[config.mk]
export PLATFORM = asap7
export DESIGN_NAME = cordic_seq_ctrl
export DESIGN_NICKNAME = d
export VERILOG_FILES = /design/src/rtl/cordic_pkg.sv /design/src/rtl/cordic_stage.sv /design/src/rtl/cordic_seq_ctrl.sv
export SDC_FILE = /design/constraint.sdc
export NUM_CORES = 1
export LEC_CHECK = 0
export BUFFER_PORTS_ARGS = -buffer_cell BUFx2_ASAP7_75t_R
export CAP_MARGIN = 20
export CORE_MARGIN = 2
export CORE_UTILIZATION = 25
export CORNER = TC
export DETAILED_ROUTE_END_ITERATION = 16
export GPL_ROUTABILITY_DRIVEN = 0
export MAX_ROUTING_LAYER = M5
export PLACE_DENSITY_LB_ADDON = 0.1
export SETUP_SLACK_MARGIN = 20.0
export SYNTH_ARGS = -nofsm -noshare
export SYNTH_HDL_FRONTEND = slang
export SYNTH_SLANG_ARGS = --single-unit
[constraint.sdc]
# times in ps, capacitances in fF
create_clock -name clk -period 1820 [get_ports clk]
set_clock_uncertainty 5 [all_clocks]
set_input_delay 182 -clock clk [delete_from_list [all_inputs] [get_ports clk]]
set_output_delay 182 -clock clk [all_outputs]
set_load 3 [all_outputs]
[src/rtl/cordic_pkg.sv]
// Purpose    : shared constants and types for the sequential CORDIC engine.
// Latency    : n/a (types, constants and a pure lookup function only).
// Backpressure: n/a.
// Contents   : q2_30_t, state_t, K_Q30, PI_2_Q30, atan_q30() lookup.
package cordic_pkg;

    typedef logic signed [31:0] q2_30_t;

    typedef enum logic [1:0] {
        IDLE = 2'd0,
        ITER = 2'd1,
        DONE = 2'd2
    } state_t;

    // Reciprocal of the CORDIC gain, so x converges directly to cos().
    localparam q2_30_t K_Q30    = 32'sh26DD3B6A;
    localparam q2_30_t PI_2_Q30 = 32'sh6487ED51;

    // atan(2^-i) * 2^30, rounded to nearest.
    function automatic q2_30_t atan_q30(input logic [4:0] idx);
        q2_30_t v;
        case (idx)
            5'd0:    v = 32'sh3243F6A9;
            5'd1:    v = 32'sh1DAC6705;
            5'd2:    v = 32'sh0FADBAFD;
            5'd3:    v = 32'sh07F56EA7;
            5'd4:    v = 32'sh03FEAB77;
            5'd5:    v = 32'sh01FFD55C;
            5'd6:    v = 32'sh00FFFAAB;
            5'd7:    v = 32'sh007FFF55;
            5'd8:    v = 32'sh003FFFEB;
            5'd9:    v = 32'sh001FFFFD;
            5'd10:   v = 32'sh00100000;
            5'd11:   v = 32'sh00080000;
            5'd12:   v = 32'sh00040000;
            5'd13:   v = 32'sh00020000;
            5'd14:   v = 32'sh00010000;
            5'd15:   v = 32'sh00008000;
            5'd16:   v = 32'sh00004000;
            5'd17:   v = 32'sh00002000;
            5'd18:   v = 32'sh00001000;
            5'd19:   v = 32'sh00000800;
            5'd20:   v = 32'sh00000400;
            5'd21:   v = 32'sh00000200;
            5'd22:   v = 32'sh00000100;
            5'd23:   v = 32'sh00000080;
            5'd24:   v = 32'sh00000040;
            5'd25:   v = 32'sh00000020;
            5'd26:   v = 32'sh00000010;
            5'd27:   v = 32'sh00000008;
            5'd28:   v = 32'sh00000004;
            5'd29:   v = 32'sh00000002;
            5'd30:   v = 32'sh00000001;
            default: v = 32'sh00000000;
        endcase
        return v;
    endfunction

endpackage

[src/rtl/cordic_stage.sv]
// Purpose    : one combinational CORDIC micro-rotation (rotation mode).
// Latency    : 0 cycles, purely combinational.
// Backpressure: none; the caller decides when to register the result.
// Ports      : i_x/i_y/i_z current vector and angle, i_shift iteration index,
//              i_atan angle constant for that index; o_x/o_y/o_z rotated values.
module cordic_stage #(
    parameter int WIDTH = 32
) (
    input  logic signed [WIDTH-1:0] i_x,
    input  logic signed [WIDTH-1:0] i_y,
    input  logic signed [WIDTH-1:0] i_z,
    input  logic        [4:0]       i_shift,
    input  logic signed [WIDTH-1:0] i_atan,
    output logic signed [WIDTH-1:0] o_x,
    output logic signed [WIDTH-1:0] o_y,
    output logic signed [WIDTH-1:0] o_z
);

    logic                    w_dir_pos;
    logic signed [WIDTH-1:0] w_x_sh;
    logic signed [WIDTH-1:0] w_y_sh;

    // z == 0 rotates in the positive direction.
    assign w_dir_pos = ~i_z[WIDTH-1];
    assign w_x_sh    = i_x >>> i_shift;
    assign w_y_sh    = i_y >>> i_shift;

    // Plain wrapping adds: in-range angles never overflow Q2.30.
    assign o_x = w_dir_pos ? (i_x - w_y_sh) : (i_x + w_y_sh);
    assign o_y = w_dir_pos ? (i_y + w_x_sh) : (i_y - w_x_sh);
    assign o_z = w_dir_pos ? (i_z - i_atan) : (i_z + i_atan);

endmodule

[src/rtl/cordic_seq_ctrl.sv]
// Purpose    : iterative CORDIC cos/sin engine, one shared stage reused per cycle.
// Latency    : ITERATIONS cycles from the load edge to out_valid; one result per ITERATIONS+2 cycles.
// Backpressure: out_ready=0 holds DONE and its outputs; no angle is accepted outside IDLE.
// Ports      : clk/rst_n (async active-low); in_valid/in_ready/in_angle request side;
//              out_valid/out_ready/out_cos/out_sin/out_theta/out_range_err result side; busy.
// Option     : define CORDIC_ITER_TRACE_EN to add trace_valid/trace_idx/trace_x/trace_z,
//              which expose the pre-rotation state of every ITER cycle.
module cordic_seq_ctrl
    import cordic_pkg::*;
#(
    parameter int WIDTH      = 32,
    parameter int FRAC       = 30,
    parameter int ITERATIONS = 30
) (
    input  logic                    clk,
    input  logic                    rst_n,
    input  logic                    in_valid,
    output logic                    in_ready,
    input  logic signed [WIDTH-1:0] in_angle,
    output logic                    out_valid,
    input  logic                    out_ready,
    output logic signed [WIDTH-1:0] out_cos,
    output logic signed [WIDTH-1:0] out_sin,
    output logic signed [WIDTH-1:0] out_theta,
    output logic                    out_range_err,
    output logic                    busy
`ifdef CORDIC_ITER_TRACE_EN
    ,
    output logic                    trace_valid,
    output logic        [4:0]       trace_idx,
    output logic signed [WIDTH-1:0] trace_x,
    output logic signed [WIDTH-1:0] trace_z
`endif
);

    // Package constants are Q2.30; rescale them to the configured FRAC.
    localparam int FSH = 30 - FRAC;
    localparam logic signed [WIDTH-1:0] K_W    = WIDTH'(K_Q30 >>> FSH);
    localparam logic signed [WIDTH-1:0] PI_2_W = WIDTH'(PI_2_Q30 >>> FSH);
    localparam logic        [4:0]       LAST   = 5'(ITERATIONS - 1);

    state_t                  r_state;
    state_t                  w_state_nxt;
    logic        [4:0]       r_cnt;
    logic signed [WIDTH-1:0] r_x;
    logic signed [WIDTH-1:0] r_y;
    logic signed [WIDTH-1:0] r_z;
    logic signed [WIDTH-1:0] r_angle;
    logic                    r_err;

    logic                    w_load;
    logic                    w_last;
    logic                    w_range_err;
    logic signed [WIDTH-1:0] w_atan;
    logic signed [WIDTH-1:0] w_x_nxt;
    logic signed [WIDTH-1:0] w_y_nxt;
    logic signed [WIDTH-1:0] w_z_nxt;

    assign w_load      = (r_state == IDLE) && in_valid;
    assign w_last      = (r_cnt == LAST);
    // Signed compare on both sides avoids the |0x80000000| overflow trap.
    assign w_range_err = (in_angle > PI_2_W) || (in_angle < -PI_2_W);
    assign w_atan      = WIDTH'(atan_q30(r_cnt) >>> FSH);

    cordic_stage #(
        .WIDTH (WIDTH)
    ) u_stage (
        .i_x     (r_x),
        .i_y     (r_y),
        .i_z     (r_z),
        .i_shift (r_cnt),
        .i_atan  (w_atan),
        .o_x     (w_x_nxt),
        .o_y     (w_y_nxt),
        .o_z     (w_z_nxt)
    );

    // State register
    always_ff @(posedge clk or negedge rst_n) begin
        if (!rst_n) begin
            r_state <= IDLE;
        end else begin
            r_state <= w_state_nxt;
        end
    end

    // Next-state logic
    always_comb begin
        w_state_nxt = r_state;
        case (r_state)
            IDLE:    if (in_valid)  w_state_nxt = ITER;
            ITER:    if (w_last)    w_state_nxt = DONE;
            DONE:    if (out_ready) w_state_nxt = IDLE;
            default: w_state_nxt = IDLE;
        endcase
    end

    // Handshake / status outputs
    always_comb begin
        in_ready  = 1'b0;
        out_valid = 1'b0;
        busy      = 1'b1;
        case (r_state)
            IDLE: begin
                in_ready = 1'b1;
                busy     = 1'b0;
            end
            DONE:    out_valid = 1'b1;
            default: ;
        endcase
    end

    // Datapath: load in IDLE, rotate in ITER, hold otherwise.
    always_ff @(posedge clk or negedge rst_n) begin
        if (!rst_n) begin
            r_cnt   <= '0;
            r_x     <= '0;
            r_y     <= '0;
            r_z     <= '0;
            r_angle <= '0;
            r_err   <= 1'b0;
        end else if (w_load) begin
            r_cnt   <= '0;
            r_x     <= K_W;
            r_y     <= '0;
            r_z     <= in_angle;
            r_angle <= in_angle;
            r_err   <= w_range_err;
        end else if (r_state == ITER) begin
            r_cnt <= r_cnt + 5'd1;
            r_x   <= w_x_nxt;
            r_y   <= w_y_nxt;
            r_z   <= w_z_nxt;
        end
    end

    // Out-of-range requests still rotate, but the result is replaced by
    // zeros and the original angle so the sink can see what was rejected.
    assign out_cos       = r_err ? '0      : r_x;
    assign out_sin       = r_err ? '0      : r_y;
    assign out_theta     = r_err ? r_angle : r_z;
    assign out_range_err = r_err;

`ifdef CORDIC_ITER_TRACE_EN
    assign trace_valid = (r_state == ITER);
    assign trace_idx   = r_cnt;
    assign trace_x     = r_x;
    assign trace_z     = r_z;
`endif

endmodule
### Word-level counts from Yosys, hierarchy flattened

Memories as Yosys holds them, arrays and structs flattened.
Cells that the tools add are included.

| word-level totals | value |
|---|---|
| bits in read-only memories | 960 |
| word-level logic and storage cells | 51 |
| input bits | 36 |
| register bits after elaboration | 136 |
| memories kept | 1 |
| output and inout port bits | 100 |

Memories:

| name | words | bits a word | rd ports | clocked after memory_dff | write ports | RTL line | RTL |
|---|---|---|---|---|---|---|---|
| (no name shown) | 32 | 30 | 1 | 0 | 0 | cordic_pkg.sv:22 | `case (idx)` |

| cells by class | value |
|---|---|
| equal/unequal tests | 6 |
| $add $sub $neg | 7 |
| reduce and logical (&&, ||, !) cells | 5 |
| muxes and demuxes | 21 |
| shift operators | 2 |
| order comparisons | 2 |

Operators with widths:

| operator | count |
|---|---|
| $mux W32 | 12 |
| $add A32 B32 Y32 | 3 |
| $sub A32 B32 Y32 | 3 |
| $sshr A32 B5 Y32 | 2 |
| $gt A32 B32 Y1 const B | 1 |
| $lt A32 B32 Y1 const B | 1 |
| $mux W5 | 2 |
| $mux W2 | 3 |
| $ne A2 B2 Y1 const B | 3 |
| $pmux W2 S3 | 1 |
| $add A5 B1 Y5 const B | 1 |
| $eq A5 B5 Y1 const B | 1 |
| $mux W1 | 3 |
| $reduce_and A3 Y1 | 1 |
| $eq A2 B1 Y1 const B | 1 |
| $eq A2 B2 Y1 const B | 1 |
| $logic_not A2 Y1 | 1 |
| $reduce_bool A2 Y1 | 1 |
| $logic_and A1 B1 Y1 | 1 |
| $logic_or A1 B1 Y1 | 1 |

### Logic depth before layout (Yosys ltp)

Gate-level depths: netlist (run 1).

| depth | value |
|---|---|
| depth after elaboration | 5 |
| depth in mapped cells | 25 |
| gate-level depth less buffers | 20 |

### By module

Synthesis (run 1) repeated with hierarchy kept, for this count alone.

| unflattened totals | value |
|---|---|
| cells, all modules | 3,252 |
| area, all modules | 381.471 um2 |

By module, submodules not included:

| module | instances | cells an instance | sequential area each (um2) | area an instance (um2) |
|---|---|---|---|---|
| cordic_stage | 1 | 2,373 | 0.000 | 266.916 |
| cordic_seq_ctrl | 1 | 879 | 51.555 | 114.555 |

### Least setup slack after synthesis (run 1)

Ideal clock, no wire load.

| timing | value |
|---|---|
| path kind | reg2reg |
| start point | reg r_cnt[1] |
| end point | reg r_y[26] |
| arrival time | 744.6 ps |
| required time | 1,793.1 ps |
| path buffers | 3 |
| setup time | 21.9 ps |
| cell stages (with the launch flop) | 24 |
| clock period less this slack | 771.5 ps |
| path slack | 1,048.5 ps |
| cells stage by stage | DFFASRHQNx1 -> BUFx6f -> BUFx12f -> NAND2x1 -> OA211x2 -> OR3x1 -> AO32x1 -> OR3x1 -> BUFx3 -> AND2x2 -> XNOR2x2 -> FAx1 -> OA211x2 -> AO21x1 -> OR3x1 -> MAJx2 -> OR5x1 -> AO21x1 -> AO211x2 -> AND2x2 -> OA211x2 -> OA21x2 -> XOR2x2 -> AO32x1 |

| on the way | value |
|---|---|
| longest elaborated chain between the ends | 5 |
| elaborated cells on any way between the ends | 6 |
| those cells by class | 2 x add/sub; 1 x shift; 3 x mux |

RTL lines:

| what | RTL line | RTL |
|---|---|---|
| from (decl) | cordic_seq_ctrl.sv:44 | `logic [4:0] r_cnt;` |
| from (signal assigned) | cordic_seq_ctrl.sv:130 | `r_cnt <= r_cnt + 5'd1;` |
| $sshr A32 B5 Y32 (*) | cordic_stage.sv:25 | `assign w_x_sh = i_x >>> i_shift;` |
| $add A32 B32 Y32 / $sub A32 B32 Y32 (equally long branches) | cordic_stage.sv:30 | `assign o_y = w_dir_pos ? (i_y + w_x_sh) : (i_y - w_x_sh);` |
| $mux W32 (*) | cordic_stage.sv:30 |  |
| $mux W32 (*) | cordic_seq_ctrl.sv:129 | `end else if (r_state == ITER) begin` |
| $mux W32 (*) | cordic_seq_ctrl.sv:122 | `end else if (w_load) begin` |
| to (signal assigned) | cordic_seq_ctrl.sv:132 | `r_y <= w_y_nxt;` |
| to (decl) | cordic_seq_ctrl.sv:46 | `logic signed [WIDTH-1:0] r_y;` |

Every way passes the cells marked *; elsewhere a longest branch is shown, timed or not. The select of a mux whose other input is x is not followed.
A chain may end at the register's enable or synchronous reset.

### Worst setup path after layout (run 1)

| timing | value |
|---|---|
| start point | reg r_cnt[0] |
| end point | reg r_x[23] |

| on the way | value |
|---|---|
| longest elaborated chain between the ends | 5 |
| elaborated cells on any way between the ends | 6 |
| those cells by class | 2 x add/sub; 1 x shift; 3 x mux |

RTL lines:

| what | RTL line | RTL |
|---|---|---|
| $sshr A32 B5 Y32 (*) | cordic_stage.sv:26 | `assign w_y_sh = i_y >>> i_shift;` |
| $sub A32 B32 Y32 / $add A32 B32 Y32 (equally long branches) | cordic_stage.sv:29 | `assign o_x = w_dir_pos ? (i_x - w_y_sh) : (i_x + w_y_sh);` |
| $mux W32 (*) | cordic_stage.sv:29 |  |
| $mux W32 (*) | cordic_seq_ctrl.sv:129 |  |
| $mux W32 (*) | cordic_seq_ctrl.sv:122 |  |
| to (signal assigned) | cordic_seq_ctrl.sv:131 | `r_x <= w_x_nxt;` |
| to (decl) | cordic_seq_ctrl.sv:45 | `logic signed [WIDTH-1:0] r_x;` |

Marks and branches as above.

==> implementation parameters, run 1 <==
Parameter                              Value

Run status
  Outcome    completed

Place
  HPWL after detailed placement    10.2 mm
  Cell total after placement    3409
  Worst Setup Slack post-DPL    764 ps
  Area after DPL    368 µm²
  Buffers on Ports    135

Synth
  Post-Synthesis Cell Area    356 µm²
  Synth Flop Type    DFFASRHQNx1
  Count of state elements after synthesis    136
  Avg Inst Size Synth    0.119 µm²
  Distinct cell type count of the synthesized netlist    52
  Synth Warn #    1
  Sequential share of the synthesized area    0.145
  Async set-or-reset flop fraction in the synthesized netlist    1.00
  Post-Synthesis Cells    2990

Route
  DRC violations left    0
  Number of design-rule violations left by the first detailed-router iteration    745
  Antenna Violating Nets Remaining    0
  Vias per std cell    8.98
  1st-pass router iterations    7
  Routed len/inst    3.90 µm
  Final Routed Wirelength    13.4 mm
  Total vias in the final route    30915

Finish
  Share of final-layout standard cells stronger than drive strength 1    0.414
  Layout Area Growth over Synthesis    5.38%
  Total inserted antenna cells    0
  Number of nets in the layout    3120
  Count of filler cells inserted in the layout    6493
  Final Cell Area    375 µm²
  Most frequent standard cell in the layout excluding fill and tap cells    AO21x1
  Commonest cells after routing, fill and taps aside    AO21x1 (274), NAND2x1 (234), OA21x2 (206)
  Final non-filler cell total    3442

Floorplan
  Std-Cell Core Area    1410 µm²
  Row count    139
  Initial standard-cell utilization of the core    0.252
  Horizontal die dimension    41.8 µm
  Die area    1740 µm²
  Count of boundary I/O pins    136
  Vert. Die Dim    41.8 µm

Worst setup path
  Number of buffer and inverter instances along the worst setup path    3
  Class of the most critical setup path    reg -> reg
  Critical Path, Cell by Cell    BUFx10 > INVx3 > BUFx3 > OA211x2 > AO21x1 > OA211x2 > OR3x1 > OR3x1 > OR5x1 > OA211x2 > OR4x1 > OR5x1 > OA22x2 > AND3x1 > OA21x2 > XOR2x2 > OA211x2 > AO21x1
  Startpoint types    register
  Top cell by count, worst path    OA211x2
  Critical path's slowest cell    INVx3
  Cell family with most CP delay    simple AND/OR/NAND/NOR gates
  Type of element capturing the critical path    register
  Top fanout value on the critical path    138
  Worst path max stage delay    95 ps
  Critical path arrival    1205 ps
  Required time worst endpoint    1881 ps

STA
  Slew margin rel.    0.000935
  Hold Violations, Final    0
  Unrepaired setup endpoints after global routing    false
  Smallest setup slack after layout    675 ps
  Period utilisation layout    0.629
  Total negative slack    0 ps
  Maximum frequency from static timing analysis    0.873 GHz
  Number of setup violations in the final report    0
  Least-Margin Pin Slew    320 ps
  Final Critical Period    1145 ps
  Final number of max-transition violations    0

CTS
  Quantity of hold-fixing buffers added after cts    0
  Total setup buffers inserted after CTS    0
  Clk Latency, worst-skew pair    92 ps
  Resized cells post-CTS    0
  Number of levels in the clock H-tree    4
  TritonCTS clock tree    built
  Number of buffers on the longest clock path    2
  Total number of clock tree sinks    136
  Clock slew seen by the registers of the worst setup and hold paths    14 ps
  Number of buffers created by CTS    17
  Clock Tree Root    BUFx8

Global route
  Residual overflow from global routing    0
  Total global routing track utilization    0.115
  First-pass GRT wire length    18.6 mm
  Largest net degree at the start of global routing    147
  Number of global-route vias before repair    26659

Flow run
  Maximum capacitance violations    0

Hold path
  Class of the worst hold path    reg -> reg
logic make-up after synthesis:
logic type                 share of synthesized area
adders and majority gates                     0.0249
DFF                                            0.145
buffers and inverters                         0.0680
xor gates and xnor gates                       0.102
and+or+nand+nor                                0.278
AOI/OAI and AO/OA                              0.382
other                                       0.000123
stage by stage:
stage	utilization	hold WS, ps
final	0.265	52.3
after global routing	0.265	54.3
after CTS	0.265	52.8
after detailed placement	0.260	53.0
after global placement	0.260	52.3
after floorplan	-	50.8
layer usage:
| layer | vias up | routed length (µm) | GRT usage |
|---|---|---|---|
| M7 | - | 0 | - |
| M3 | 1662 | 6740 | 0.186 |
| M2 | 18072 | 5560 | 0.205 |
| M6 | 0 | 0 | - |
| M4 | 148 | 914 | 0.0218 |
| M5 | 0 | 200 | 0.0117 |
| M1 | 11033 | - | - |
path summary, 6_finish.rpt:
kind	startpoint	to	slack [ps]	cells after the start
worst min-delay path	r_angle[23]	r_angle[23]	52	1
max in group asynchronous	rst_n	r_x[7]	1541	2
worst max register to register	r_cnt[0]	r_x[23]	675	18
worst max-delay path	r_cnt[0]	r_x[23]	675	18
worst min register to register	r_angle[23]	r_angle[23]	52	1
min in group asynchronous	rst_n	r_angle[26]	113	1
synth_stat cells, drive strengths merged (49+ instances only):
cell       instances  share of area
AND2             191          0.047
AND3              91          0.022
AO21             275          0.068
AO32              69          0.023
AOI21             61          0.020
BUF              231          0.050
DFFASRHQN        136           0.14
INV              143          0.018
MAJ               63          0.023
NAND2            235          0.058
NOR2             101          0.025
OA21             206          0.059
OA211            159          0.052
OA31              49          0.030
OAI21             96          0.031
OR2              111          0.027
OR3              176          0.043
OR4               51          0.015
XNOR2            187          0.084
final cells by class:
class,instances,area (µm²),share of cell area
clock buffers,21,5.96,0.0159
clock inverters,11,1.27,0.00338
inverters,143,6.36,0.0169
multi-input cells,2479,281,0.747
flip-flops and latches,136,51.6,0.137
well taps,348,10.1,0.0270
tie cells,136,5.95,0.0158
repair buffers,168,13.7,0.0366
state kept, by name, summed over array words and instances (netlist names):
| signal | flops |
|---|---|
| out_range_err | 1 |
| r_y | 32 |
| r_cnt | 5 |
| r_z | 32 |
| r_state | 2 |
| r_x | 32 |
| r_angle | 32 |
Power of run 1 is not shown: default switching activity piles up to over one toggle a cycle in this logic, so the estimate is an artifact.
==> run 2: changes to the inputs <==
Clock period 1820 ps to 998 ps, I/O delays scaled along.
==> implementation parameters, run 2 (synthesized netlist as in run 1, its figures left out) <==
Parameter                              Value

Route
  Total vias in the final route    31159 (+0.79%)
  Routed wl M4    890 µm (-2.6%)
  Vias per std cell    8.98 (about the same)
  M3 routed wirelength    6.68 mm (-0.93%)
  Number of design-rule violations left by the first detailed-router iteration    764 (+2.6%)
  Routed length on M2    5.72 mm (+3.0%)
  Antenna Violating Nets Remaining    0 (unchanged)
  DRC violations left    0 (unchanged)
  Final Routed Wirelength    13.5 mm (+0.71%)
  Routed len/inst    3.89 µm (about the same)
  1st-pass router iterations    6 (-1)

Worst setup path
  Type of element capturing the critical path    register
  Worst path max stage delay    75 ps (-20 ps)
  Required time worst endpoint    1056 ps (-824 ps)
  Critical path arrival    994 ps (-212 ps)
  Cell family with most CP delay    compound AO/OA/AOI/OAI gates
  Number of buffer and inverter instances along the worst setup path    2 (-1)
  Top fanout value on the critical path    30 (-78%)
  Critical path's slowest cell    INVx1
  Class of the most critical setup path    reg -> reg
  Critical Path, Cell by Cell    BUFx3 > INVx1 > OA211x2 > OR3x1 > AO32x1 > OR3x1 > AND2x2 > XNOR2x2 > FAx1 > OA211x2 > AO21x1 > OR3x1 > MAJx2 > OR5x1 > AO21x1 > AO211x2 > AND2x2 > OA211x2 > OA21x2 > XOR2x2 > AO32x1
  Startpoint types    register

CTS
  Number of levels in the clock H-tree    4 (unchanged)
  Resized cells post-CTS    0 (unchanged)
  Clk Latency, worst-skew pair    95 ps (+4 ps)
  TritonCTS clock tree    built
  Total number of clock tree sinks    136 (unchanged)
  Total setup buffers inserted after CTS    0 (unchanged)
  Quantity of hold-fixing buffers added after cts    0 (unchanged)
  Number of buffers on the longest clock path    2 (unchanged)
  Clock slew seen by the registers of the worst setup and hold paths    16 ps (+2 ps)
  Number of buffers created by CTS    17 (unchanged)
  Clock Tree Root    BUFx8

STA
  Final number of max-transition violations    0 (unchanged)
  Final Critical Period    936 ps (-209 ps)
  Maximum frequency from static timing analysis    1.07 GHz (+22%)
  Total negative slack    0 ps (unchanged)
  Slew margin rel.    0.210 (+0.209)
  Hold Violations, Final    0 (unchanged)
  Number of setup violations in the final report    0 (unchanged)
  Unrepaired setup endpoints after global routing    false
  Least-Margin Pin Slew    253 ps (-66.9 ps)
  Period utilisation layout    0.937 (+0.308)

Global route
  First-pass GRT wire length    18.8 mm (+1.1%)
  Number of global-route vias before repair    26765 (+0.40%)
  Total global routing track utilization    0.116 (+0.00105)
  Residual overflow from global routing    0 (unchanged)
  Largest net degree at the start of global routing    102 (-31%)

Finish
  Number of nets in the layout    3147 (+0.87%)
  Commonest cells after routing, fill and taps aside    AO21x1 (274), NAND2x1 (234), OA21x2 (206)
  Layout Area Growth over Synthesis    6.17%
  Total inserted antenna cells    0 (unchanged)
  Most frequent standard cell in the layout excluding fill and tap cells    AO21x1
  Share of final-layout standard cells stronger than drive strength 1    0.419 (+0.00507)

Place
  HPWL after detailed placement    10.4 mm (+2.2%)
  Buffers on Ports    135 (unchanged)

Floorplan
  Count of boundary I/O pins    136 (unchanged)
  Row count    139 (unchanged)
  Horizontal die dimension    41.8 µm (unchanged)
  Std-Cell Core Area    1410 µm² (unchanged)
  Initial standard-cell utilization of the core    0.252 (unchanged)
  Die area    1740 µm² (unchanged)
  Vert. Die Dim    41.8 µm (unchanged)

Flow run
  Maximum capacitance violations    0 (unchanged)

Hold path
  Class of the worst hold path    in -> async

Run status
  Outcome    completed
==> run 2: changes by cell type in the layout (fill, tap and decap cells not counted) <==
cell    previous run  this run
BUFx10             4         3
BUFx3             23        42
BUFx6f             7        15
BUFx8              2         3
INVx5              2         1
INVx6              2         3
==> run 2: area by class of cell <==
cell class                      count  area [µm²]
Clock inverter                     11        1.28
Clock buffer                       21        5.93
Tie cell                          136        5.95
Multi-Input combinational cell   2479         281
Inverter                          143        6.36
Sequential cell                   136        51.6
Tap cell                          348        10.1
Timing Repair Buffer              195        16.6
Fill cell                        6632        1040
==> run 2: through the flow <==
| stage | cell area [µm²] | util | hold WS, ps | std cells | setup slack [ps] |
|---|---|---|---|---|---|
| 2_1_floorplan | 362 | - | 50.8 | 3125 | 227 |
| 3_3_place_gp | 371 | 0.262 | 52.6 | 3436 | 95.9 |
| 3_5_place_dp | 371 | 0.262 | 53.4 | 3436 | 89.6 |
| 4_1_cts | 378 | 0.267 | 2.03 | 3468 | 76.5 |
| 5_1_grt | 378 | 0.267 | 8.81 | 3469 | 41.7 |
| 6_report | 378 | 0.267 | 13.6 | 3469 | 62.4 |
==> run 2: worst paths after layout <==
check	depth (start not counted)	end	slack [ps]	from
max	21	r_y[26]	62	r_cnt[1]
min	1	r_angle[28]	14	rst_n
max reg2reg	21	r_y[26]	62	r_cnt[1]
min reg2reg	1	r_angle[18]	53	r_angle[18]
max in group asynchronous	2	r_x[6]	794	rst_n
min in group clk	2	r_angle[16]	25	in_angle[16]
==> run 2: routing by layer <==
metal  share of wire  track usage
M2              0.42        0.212
M3              0.49        0.184
M4             0.066       0.0202
M5             0.016       0.0135
M7                 0            -
M6                 0            -
Power of run 2 is left out for the same reason.
==> run 3: changes to the inputs <==
Settings changed: ABC_AREA set to 1, CAP_MARGIN 20 to not set.
==> implementation parameters, run 3 <==
Parameter                              Value

Worst setup path
  Top fanout value on the critical path    69 (+130%)
  Class of the most critical setup path    reg -> reg
  R2r worst-path depth    24 (+14%)
  Required time worst endpoint    1065 ps (+9 ps)
  CP startpoint    r_cnt[0]
  Type of element capturing the critical path    register
  Worst R2R End    r_x[23]
  Worst reg2reg setup slack    104 ps (+42 ps)
  Startpoint types    register
  Launch instance of the worst register-to-register path    r_cnt[0]
  Critical path arrival    960 ps (-33 ps)

STA
  Least-Margin Pin Slew    342 ps (+88.8 ps)
  Final number of max-transition violations    17 (+17)
  Hold Violations, Final    0 (unchanged)
  Unrepaired setup endpoints after global routing    false
  Period utilisation layout    0.895 (-0.0421)
  Maximum frequency from static timing analysis    1.12 GHz (+4.7%)
  Slew margin rel.    -0.0676 (-0.278)
  Total negative slack    0 ps (unchanged)
  Final Critical Period    894 ps (-42.1 ps)
  Number of setup violations in the final report    0 (unchanged)

Finish
  Number of nets in the layout    4207 (+34%)
  Layout Area Growth over Synthesis    5.08%
  Total inserted antenna cells    0 (unchanged)
  Share of final-layout standard cells stronger than drive strength 1    0.134 (-0.285)
  Commonest cells after routing, fill and taps aside    NOR2x1 (659), OAI21x1 (603), AOI21x1 (551)
  Most frequent standard cell in the layout excluding fill and tap cells    NOR2x1

CTS
  Clock slew seen by the registers of the worst setup and hold paths    18 ps (about the same)
  Quantity of hold-fixing buffers added after cts    0 (unchanged)
  Resized cells post-CTS    0 (unchanged)
  Total setup buffers inserted after CTS    0 (unchanged)
  Clock Tree Root    BUFx8
  Number of buffers on the longest clock path    2 (unchanged)
  Number of buffers created by CTS    17 (unchanged)
  TritonCTS clock tree    built
  Number of levels in the clock H-tree    4 (unchanged)
  Total number of clock tree sinks    136 (unchanged)
  Clk Latency, worst-skew pair    101 ps (+6 ps)

Place
  HPWL after detailed placement    12.5 mm (+20%)
  Buffers on Ports    135 (unchanged)

Floorplan
  Vert. Die Dim    45.6 µm (+9.1%)
  Std-Cell Core Area    1710 µm² (+21%)
  Initial standard-cell utilization of the core    0.252 (about the same)
  Horizontal die dimension    45.6 µm (+9.1%)
  Count of boundary I/O pins    136 (unchanged)
  Die area    2070 µm² (+19%)
  Row count    153 (+10%)

Run status
  Violations in the final reports    max-slew violations
  Outcome    finished, violations left

Synth
  Synth Flop Type    DFFASRHQNx1
  Sequential share of the synthesized area    0.119 (-0.0252)
  Synth Warn #    1 (unchanged)
  Biggest area consumer among synthesized cells    OAI21x1
  Distinct cell type count of the synthesized netlist    48 (-7.7%)
  Post-Synthesis Cell Area    432 µm² (+21%)
  Avg Inst Size Synth    0.107 µm² (-10%)
  Simple-gate share of the synthesized area    0.356 (+0.0776)
  Compound-cell area share of the yosys netlist    0.385 (+0.00268)
  XOR/XNOR share of the synthesized area    0.0394 (-0.0621)
  Leading cell types by total area after synthesis    OAI21x1 (16%), AOI21x1 (15%), NOR2x1 (13%)
  Most instantiated cells after synthesis    NOR2x1 (659), OAI21x1 (603), AOI21x1 (551)
  Count of state elements after synthesis    136 (unchanged)
  Post-Synthesis Cells    4046 (+35%)
  Share of the synthesized area in the top cell type    0.163 (+0.0183)
  Main combinational cell family by area after synthesis    compound AO/OA/AOI/OAI gates
  Adder-cell area share of the yosys netlist    0.00294 (-0.0220)
  Async set-or-reset flop fraction in the synthesized netlist    1.00 (unchanged)
  Most used standard cell by instance count after synthesis    NOR2x1

Route
  Number of design-rule violations left by the first detailed-router iteration    438 (-43%)
  DRC violations left    0 (unchanged)
  Routed length on M2    7.36 mm (+29%)
  Top routing layer in use    M5
  Vias per std cell    7.66 (-15%)
  Final Routed Wirelength    15.1 mm (+12%)
  M3 routed wirelength    6.90 mm (+3.4%)
  1st-pass router iterations    4 (-2)
  Total vias in the final route    34957 (+12%)
  Routed wl M4    638 µm (-28%)
  Routed len/inst    3.31 µm (-15%)
  Antenna Violating Nets Remaining    0 (unchanged)

Global route
  Residual overflow from global routing    0 (unchanged)
  Largest net degree at the start of global routing    93 (-8.8%)
  Number of global-route vias before repair    31128 (+16%)
  First-pass GRT wire length    21.2 mm (+13%)
  Total global routing track utilization    0.112 (-0.00411)

Flow run
  Maximum capacitance violations    0 (unchanged)

Hold path
  Class of the worst hold path    in -> async
## run 3: cell types whose count changed in the layout (fill, tap and decap cells not counted), moves of 155 or more
cell and change:
NAND2x1 +309, INVx1 +359, AOI21x1 +490, NOR2x1 +558, OAI21x1 +507, OA21x2 -164, OA211x2 -156, OR3x1 -155
## run 3: worst max-delay path by stage
| stage | slack, ps | to | cells after the start |
|---|---|---|---|
| final | 104 | r_x[23] | 24 |
| after global routing | 67 | r_x[23] | 25 |
| after CTS | 152 | r_x[23] | 24 |
| after detailed placement | 165 | r_z[25] | 23 |
| after global placement | 170 | r_x[23] | 24 |
| after floorplan | 377 | r_y[21] | 23 |
## run 3: final cells by class
type / count / area (µm²)
tie: 136 / 5.95
clock inverter: 13 / 2.95
sequential: 136 / 51.6
inverter: 510 / 22.7
clock buffer: 19 / 5.72
timing repair buffer: 178 / 15.4
multi-input combinational: 3189 / 338
fill: 8480 / 1260
tap: 383 / 11.2
## run 3: worst max-delay path, cell delays in order, from the launching register on
cell and delay [ps]:
DFFASRHQNx1 75, BUFx10 38, BUFx24 52, NOR2x1 49
INVx1 25, AOI21x1 22, OAI21x1 24, AOI21x1 27
OAI21x1 22, NAND2x1 44, NOR2x2 34, NAND2x2 30
NOR2x1 42, AOI21x1 28, NAND2x1 16, AOI21x1 29
NOR2x1 35, NAND2x1 32, NOR2x1 32, NAND3x1 26
NAND2x1 18, INVx1 22, OAI21x1 15, XOR2x2 34
AOI22x1 16
## run 3: stage by stage
step / worst slack, ps / hold WS [ps] / area (µm²) / cells / util
global placement: 170 / 52.6 / 444 / 4530 / 0.259
floorplan: 377 / 50.7 / 438 / 4181 / -
detailed placement: 165 / 52.7 / 444 / 4530 / 0.259
finish: 104 / 8.94 / 454 / 4564 / 0.265
CTS: 152 / 0.196 / 453 / 4562 / 0.264
global route: 67.5 / 2.61 / 454 / 4564 / 0.265
## run 3: cells by family after synthesis
kind of cell | after synthesis
AOI/OAI and AO/OA | 1457
and+or+nand+nor | 1618
adders and majority gates | 8
other | 1
buffers and inverters | 720
xor gates and xnor gates | 106
DFF | 136
## run 3: layer usage
metal | vias up | global-route usage
M7 | - | -
M6 | 0 | -
M5 | 0 | 0.0105
M4 | 140 | 0.0153
M3 | 1067 | 0.162
M2 | 20370 | 0.229
M1 | 13380 | -
Power of run 3 is left out for the same reason.
